`config.mk`:
```
export PLATFORM = ihp-sg13g2
export DESIGN_NAME = fpm_round
export DESIGN_NICKNAME = d
export VERILOG_FILES = /design/src/rtl/fpm_round.sv
export SDC_FILE = /design/constraint.sdc
export NUM_CORES = 1
export LEC_CHECK = 0
export ABC_AREA = 1
export BUFFER_PORTS_ARGS = -buffer_cell sg13g2_buf_2
export CORE_UTILIZATION = 32
export DETAILED_ROUTE_END_ITERATION = 7
export PLACE_DENSITY_LB_ADDON = 0.3
export SLEW_MARGIN = 20
export SYNTH_ARGS = -nofsm -noshare
export SYNTH_HDL_FRONTEND = slang
export SYNTH_SLANG_ARGS = --single-unit
```
`constraint.sdc`:
```
create_clock -name clk -period 1.3 [get_ports clk]
set_input_delay 0.26 -clock clk [delete_from_list [all_inputs] [get_ports clk]]
set_output_delay 0.26 -clock clk [all_outputs]
set_load 0.02 [all_outputs]
```
`src/rtl/fpm_round.sv`:
```
// fpm_round: two-stage normalise / round / exception pipeline for the FP16 multiplier.
// Define FPM_RNE_EN for round-to-nearest-even; leave it undefined for truncation.
module fpm_round (
    input  logic              clk,
    input  logic              rst_n,
    input  logic              in_valid,
    output logic              in_ready,
    input  logic              in_sign,
    input  logic signed [6:0] in_exp,
    input  logic [21:0]       in_prod,
    input  logic              in_nan,
    input  logic              in_inf,
    input  logic              in_zero,
    output logic              out_valid,
    input  logic              out_ready,
    output logic              out_sign,
    output logic [4:0]        out_exp,
    output logic [9:0]        out_man,
    output logic              out_ovf,
    output logic              out_unf,
    output logic              out_inexact
);

    logic              vld_p1_q;
    logic              sign_p1_q;
    logic signed [7:0] exp_p1_q;
    logic [9:0]        frac_p1_q;
    logic              g_p1_q;
    logic              sticky_p1_q;
    logic              inc_p1_q;
    logic              nan_p1_q;
    logic              inf_p1_q;
    logic              zero_p1_q;

    logic              vld_p2_q;
    logic [18:0]       res_p2_q;
    logic [18:0]       res_d;

    logic              adv1;
    logic              adv2;

    logic signed [7:0] exp_d;
    logic [9:0]        frac_d;
    logic              g_d;
    logic              sticky_d;
    logic              inc_d;

`ifdef FPM_RNE_EN
    function automatic logic rne_inc(input logic lsb, input logic g, input logic sticky);
        return g & (sticky | lsb);
    endfunction
`endif

    // Result layout: {sign, exp[4:0], man[9:0], ovf, unf, inexact}.
    function automatic logic [18:0] round_pack(
        input logic              sign,
        input logic signed [7:0] exp,
        input logic [9:0]        frac,
        input logic              inc,
        input logic              g,
        input logic              sticky,
        input logic              nan,
        input logic              inf,
        input logic              zero
    );
        logic [10:0]       sum;
        logic signed [7:0] e;
        logic [9:0]        man;
        logic              inx;
        sum = {1'b0, frac} + {10'd0, inc};
        e   = exp + $signed({7'd0, sum[10]});
        man = sum[10] ? 10'd0 : sum[9:0];
        inx = g | sticky;
        if (nan)
            return {1'b0, 5'd31, 10'h200, 3'b000};
        else if (inf)
            return {sign, 5'd31, 10'd0, 3'b000};
        else if (zero)
            return {sign, 5'd0, 10'd0, 3'b000};
        else if (e >= 8'sd31)
            return {sign, 5'd31, 10'd0, 1'b1, 1'b0, inx};
        else if (e <= 8'sd0)
            return {sign, 5'd0, 10'd0, 1'b0, 1'b1, inx};
        else
            return {sign, e[4:0], man, 1'b0, 1'b0, inx};
    endfunction

    assign adv2     = !vld_p2_q | out_ready;
    assign adv1     = !vld_p1_q | adv2;
    assign in_ready = adv1;

    always_comb begin
        if (in_prod[21]) begin
            frac_d   = in_prod[20:11];
            g_d      = in_prod[10];
            sticky_d = |in_prod[9:0];
            exp_d    = $signed({in_exp[6], in_exp}) + 8'sd1;
        end else begin
            frac_d   = in_prod[19:10];
            g_d      = in_prod[9];
            sticky_d = |in_prod[8:0];
            exp_d    = $signed({in_exp[6], in_exp});
        end
`ifdef FPM_RNE_EN
        inc_d = rne_inc(frac_d[0], g_d, sticky_d);
`else
        inc_d = 1'b0;
`endif
    end

    // Stage 1 boundary: normalised fraction, exponent and rounding bits.
    always_ff @(posedge clk or negedge rst_n) begin
        if (!rst_n)
            vld_p1_q <= 1'b0;
        else if (adv1)
            vld_p1_q <= in_valid;
    end

    always_ff @(posedge clk) begin
        if (in_valid && adv1) begin
            sign_p1_q   <= in_sign;
            exp_p1_q    <= exp_d;
            frac_p1_q   <= frac_d;
            g_p1_q      <= g_d;
            sticky_p1_q <= sticky_d;
            inc_p1_q    <= inc_d;
            nan_p1_q    <= in_nan;
            inf_p1_q    <= in_inf;
            zero_p1_q   <= in_zero;
        end
    end

    assign res_d = round_pack(sign_p1_q, exp_p1_q, frac_p1_q, inc_p1_q, g_p1_q,
                              sticky_p1_q, nan_p1_q, inf_p1_q, zero_p1_q);

    // Stage 2 boundary: packed result; cleared on reset so outputs read zero.
    always_ff @(posedge clk or negedge rst_n) begin
        if (!rst_n) begin
            vld_p2_q <= 1'b0;
            res_p2_q <= '0;
        end else if (adv2) begin
            vld_p2_q <= vld_p1_q;
            if (vld_p1_q)
                res_p2_q <= res_d;
        end
    end

    assign out_valid   = vld_p2_q;
    assign out_sign    = res_p2_q[18];
    assign out_exp     = res_p2_q[17:13];
    assign out_man     = res_p2_q[12:3];
    assign out_ovf     = res_p2_q[2];
    assign out_unf     = res_p2_q[1];
    assign out_inexact = res_p2_q[0];

endmodule
```
==> results.json, run 1 <==
{
  "outcome": "finished, final reports clean",
  "firstDrtPassIters": 4,
  "fp.coreArea_mm2": 0.0115,
  "syn_area_per_cell_um2": 16.2,
  "area_growth_pct": 23.8,
  "endpoint_kind": "output pin",
  "crit_path_top_delay_cell": "dfrbpq_1",
  "ys_top_cells_by_area": "dfrbpq_1 (58%), nand2_1 (9.3%), o21ai_1 (8.8%)",
  "placed_area_mm2": 0.00459,
  "p_leak_nw": 439,
  "hold_class": "in -> reg",
  "synth-seq-area-share_pct": 57.6,
  "grt-ovfl-total": 0,
  "grt_max_degree": 9,
  "r2r-start": "exp_p1_q[5]",
  "die_area_mm2": 0.0208,
  "peakVddDrop_uv": 7410,
  "drtAntennaViolNets": 0,
  "tns_ns": 0,
  "syn-cell-area_mm2": 0.00383,
  "io_pins": 58,
  "r2r_cells": 6,
  "track_usage_pct": 4.84,
  "cts_resized": 0,
  "cts_tree": "done",
  "dp_hpwl_um": 5800,
  "cts_setup_buffers": 0,
  "drt_wl_total_um": 7050,
  "syn_inst": 236,
  "drc_errors": 0,
  "chipWidth_um": 144,
  "period_minus_slack_ns": 1.01,
  "ys_ff_latch": 45,
  "crit_required_ns": 1.04,
  "drv_fanout": 0,
  "synth_top_area_share_pct": 57.6,
  "fmax_mhz": 995,
  "die_h_um": 144,
  "clk_pin_slew_ns": 0.04,
  "setup_viol": 0,
  "slew_viol_final": 0,
  "taps": 0,
  "synthDistinctLibCells": 24,
  "grt_pass1_vias": 1930,
  "drtIter0Drc": 74,
  "tightest_slew_ns": 0.227,
  "crit_path_start_kind": "flip-flop",
  "critPathMaxStageDelay_ns": 0.20,
  "fin_crit_sh_pct": 77.3,
  "fin_area_mm2": 0.00474,
  "whs_path_depth": 2,
  "vias": 1781,
  "skew_ns": 0.00313,
  "htree_levels": 3,
  "insertion_delay_ns": 0.23,
  "rsz0062_at_grt": "false",
  "cts_buffers": 9,
  "start_util_pct": 33.2,
  "wl_per_cell_um": 20.7,
  "final_common_cell": "buf_2",
  "whs_ns": 0.219,
  "cts-root-buf": "buf_4",
  "via_per_inst": 5.22,
  "min_from": "in_inf",
  "path_class": "reg -> out",
  "portBuffers": 57,
  "antenna_cells": 0,
  "fin_util_pct": 41.1,
  "yosysWarnings": 1,
  "cts.sinks": 45,
  "row_count": 28,
  "routabilityCongestion": 0.533,
  "yosys.area.top_type": "dfrbpq_1",
  "power_density_mw_per_mm2": 670,
  "cts.path.max_buffers": 2,
  "ctsHoldBuffers": 0,
  "cp.arrival_ns": 0.75,
  "startpoint": "out_valid",
  "layout.nets": 377,
  "drv_cap": 0,
  "grt_pass1_wl_um": 11500,
  "hold_viol_final": 0,
  "drive_gt1_share_pct": 21.1,
  "path_cells": "nand3_1 -> buf_1 -> buf_2",
  "cp_max_fo": 3,
  "antenna_found_initial": 0,
  "final_cell_mix": "buf_2 (60), nand2_1 (49), dfrbpq_1 (45), o21ai_1 (37), inv_1 (27)",
  "relSlewSlack_pct": 91.0
}
## cell usage after synthesis
cell type / instances
and3_1: 1
xnor2_1: 1
nand4_1: 2
dfrbpq_1: 45
o21ai_1: 37
nand2b_1: 10
nor3_2: 1
nand2_1: 49
nand2_2: 1
a21o_1: 4
inv_1: 24
buf_1: 6
a21oi_1: 10
a22oi_1: 5
nand3_1: 5
nor4_1: 2
nor2_1: 19
tiehi: 1
nor2_2: 1
nor3_1: 3
nand3b_1: 1
buf_8: 1
mux2_1: 5
buf_2: 2
## flip-flops by register name, summed over array words and instances, names as in the netlist
| register | cells |
|---|---|
| exp_p1_q | 8 |
| frac_p1_q | 10 |
| g_p1_q | 1 |
| inf_p1_q | 1 |
| nan_p1_q | 1 |
| out_valid | 1 |
| res_p2_q | 19 |
| sign_p1_q | 1 |
| sticky_p1_q | 1 |
| vld_p1_q | 1 |
| zero_p1_q | 1 |
## worst paths after layout
path	endpoint	slack (ns)
max	in_ready	0.29
min	inf_p1_q	0.22
max reg2reg	res_p2_q[7]	0.29
min reg2reg	res_p2_q[10]	0.29
max in group asynchronous	res_p2_q[13]	0.76
min in group asynchronous	res_p2_q[3]	0.25
## cells by family after synthesis
| kind of cell | share of synthesized area (%) |
|---|---|
| AND/OR/NAND/NOR | 20.0 |
| AO/OA/AOI/OAI | 13.9 |
| flip-flops | 57.6 |
| buffers and inverters | 5.64 |
| multiplexers | 2.37 |
| XOR/XNOR | 0.379 |
| other | 0.190 |
## power breakdown
part           total (mW)  internal, mW  switching, mW
clock network       0.552         0.261          0.290
registers            2.18          2.10         0.0767
logic               0.448         0.186          0.262
## stage by stage
stage / power [mW] / setup WS (ns) / std cells
2_1_floorplan: 2.45 / 0.207 / 259
3_3_place_gp: 2.64 / 0.200 / 329
3_5_place_dp: 2.65 / 0.191 / 329
4_1_cts: 3.20 / 0.274 / 341
5_1_grt: 3.33 / 0.158 / 341
6_report: 3.18 / 0.295 / 341
## worst max-delay path, delay by kind of cell, from the launching register on
family,cells,cell delay [ns]
AND/OR/NAND/NOR,1,0.11
buffers and inverters,2,0.20
flip-flops,1,0.20
## layout make-up
type / instances / area, um2
clock buffers: 9 / 131
clock inverters: 3 / 16.3
fillers: 758 / 6790
inverters: 24 / 131
multi-input cells: 157 / 1400
flip-flops and latches: 45 / 2200
tie cells: 24 / 174
repair buffers: 79 / 682
## metal layers
metal	part of all wire (%)	vias to the layer above	wire length [um]	global-route usage, %
Metal5	0	-	0	0
Metal3	46	12	3250	8.07
Metal1	-	997	-	-
Metal4	0.54	0	38	0
Metal2	53	772	3760	11.7
Note: power is estimated with default switching activity, not from simulation.
==> inputs of run 2 (changes only) <==
clock period = 1 ns   (was 1.3 ns; I/O delays follow)
==> run 2 against run 1 <==
Critical path depth did not move; sequential power rose by 30%; combinational power rose by 42%; largest cell class unchanged.
==> results.json, run 2 (same netlist as run 1, synthesis figures left out) <==
{
  "track_usage_pct": 4.95,
  "placed_cells": 338,
  "via_per_inst": 5.06,
  "hold_class": "in -> reg",
  "drv_fanout": 0,
  "final_cell_mix": "buf_2 (63), nand2_1 (48), dfrbpq_1 (45), o21ai_1 (37), inv_1 (27)",
  "drc_errors": 0,
  "cp_max_fo": 3,
  "skew_ns": 0.00328,
  "layout.nets": 387,
  "htree_levels": 3,
  "drtAntennaViolNets": 0,
  "p_leak_nw": 431,
  "outcome": "finished, final reports clean",
  "fp.coreArea_mm2": 0.0115,
  "slew_viol_final": 0,
  "wl_per_cell_um": 20.7,
  "crit_path_start_kind": "flip-flop",
  "insertion_delay_ns": 0.23,
  "firstDrtPassIters": 4,
  "drv_cap": 0,
  "cp.arrival_ns": 0.70,
  "hold_viol_final": 0,
  "vias": 1775,
  "cts.path.max_buffers": 2,
  "p_total_mw": 4.18,
  "path_class": "reg -> out",
  "placed_area_mm2": 0.00473,
  "io_pins": 58,
  "die_area_mm2": 0.0208,
  "grt-ovfl-total": 0,
  "taps": 0,
  "cts.sinks": 45,
  "power_density_mw_per_mm2": 852,
  "peakVddDrop_uv": 7520,
  "drt_wl_total_um": 7280,
  "routabilityCongestion": 0.531,
  "cts-root-buf": "buf_4",
  "fmax_mhz": 1110,
  "final_common_cell": "buf_2",
  "setup_viol": 0,
  "max_flop_register": "res_p2_q",
  "clk_pin_slew_ns": 0.04,
  "relSlewSlack_pct": 92.5,
  "cts_buffers": 9,
  "area_growth_pct": 28.1,
  "ctsHoldBuffers": 0,
  "chipWidth_um": 144,
  "cts_tree": "done",
  "row_count": 28,
  "grt_max_degree": 9,
  "portBuffers": 57,
  "drive_gt1_share_pct": 23.6,
  "stdcell_count": 351,
  "grt_pass1_vias": 1908,
  "die_h_um": 144,
  "antenna_found_initial": 0,
  "tightest_slew_ns": 0.188,
  "antenna_cells": 0,
  "fin_area_mm2": 0.00490,
  "place_ws_ns": 0.00113,
  "fin_crit_sh_pct": 90.4,
  "dp_hpwl_um": 6000,
  "endpoint_kind": "output pin",
  "crit_required_ns": 0.80,
  "largest_reg_flops": 19,
  "top_regs": "res_p2_q x19, frac_p1_q x10, exp_p1_q x8",
  "nFillCells": 750,
  "grt_pass1_wl_um": 11500,
  "start_util_pct": 33.2,
  "drtIter0Drc": 104,
  "period_minus_slack_ns": 0.904,
  "fin_ws_ns": 0.0964
}
==> run 2: changes by cell type in the layout (fill, tap and decap cells not counted), sizes merged <==
| cell | change |
|---|---|
| buf | +10 |
==> run 2: cell type report <==
type / instances / area [um2] / share of cell area (%)
tie cells: 24 / 174 / 3.55
clock inverters: 3 / 16.3 / 0.333
inverters: 24 / 131 / 2.66
clock buffers: 9 / 131 / 2.66
multi-input cells: 157 / 1420 / 28.9
repair buffers: 89 / 833 / 17.0
flip-flops and latches: 45 / 2200 / 45.0
==> run 2: worst paths after layout <==
kind                             start      endpoint  slack [ns]  depth (start not counted)
setup / recovery             out_valid      in_ready         0.1                          3
max in group asynchronous        rst_n  res_p2_q[13]        0.57                          2
hold reg to reg            res_p2_q[8]   res_p2_q[8]        0.29                          2
hold / removal                 in_zero     zero_p1_q        0.17                          2
setup reg to reg           exp_p1_q[2]  res_p2_q[11]         0.1                          5
min in group asynchronous        rst_n   res_p2_q[3]        0.21                          1
==> run 2: per-stage QoR <==
step	setup TNS [ns]	util, %	hold slack (ns)
6_report	0	42.5	0.169
5_1_grt	-0.00113	42.5	0.138
4_1_cts	0	42.4	0.159
3_5_place_dp	0	41.0	0.281
3_3_place_gp	0	41.0	0.278
2_1_floorplan	-0.00175	-	0.267
==> run 2: metal layers <==
layer	global-route usage [%]	routed length, um	vias to the layer above	share of wire (%)
Metal4	0	94	0	1.3
Metal5	0	0	-	0
Metal2	12.6	3990	748	55
Metal1	-	-	1015	-
Metal3	7.82	3200	12	44
==> run 2: worst max-delay path, cell delays in order, from the launching register on <==
cell	delay, ns
dfrbpq_1	0.20
nand3_1	0.09
buf_1	0.10
buf_2	0.10
==> run 2: where the power goes <==
part / internal (mW) / switching [mW]
Combinational: 0.283 / 0.355
Sequential: 2.73 / 0.0979
Clock: 0.339 / 0.372
Total: 3.35 / 0.825
==> run 2: timing repair <==
item / in CTS / in global routing
setup endpoints to repair: 1 / 8
gates resized for setup: 0 / 3
setup buffers: 1 / 0
pin swaps: 0 / 0
hold endpoints to repair: 0 / 0
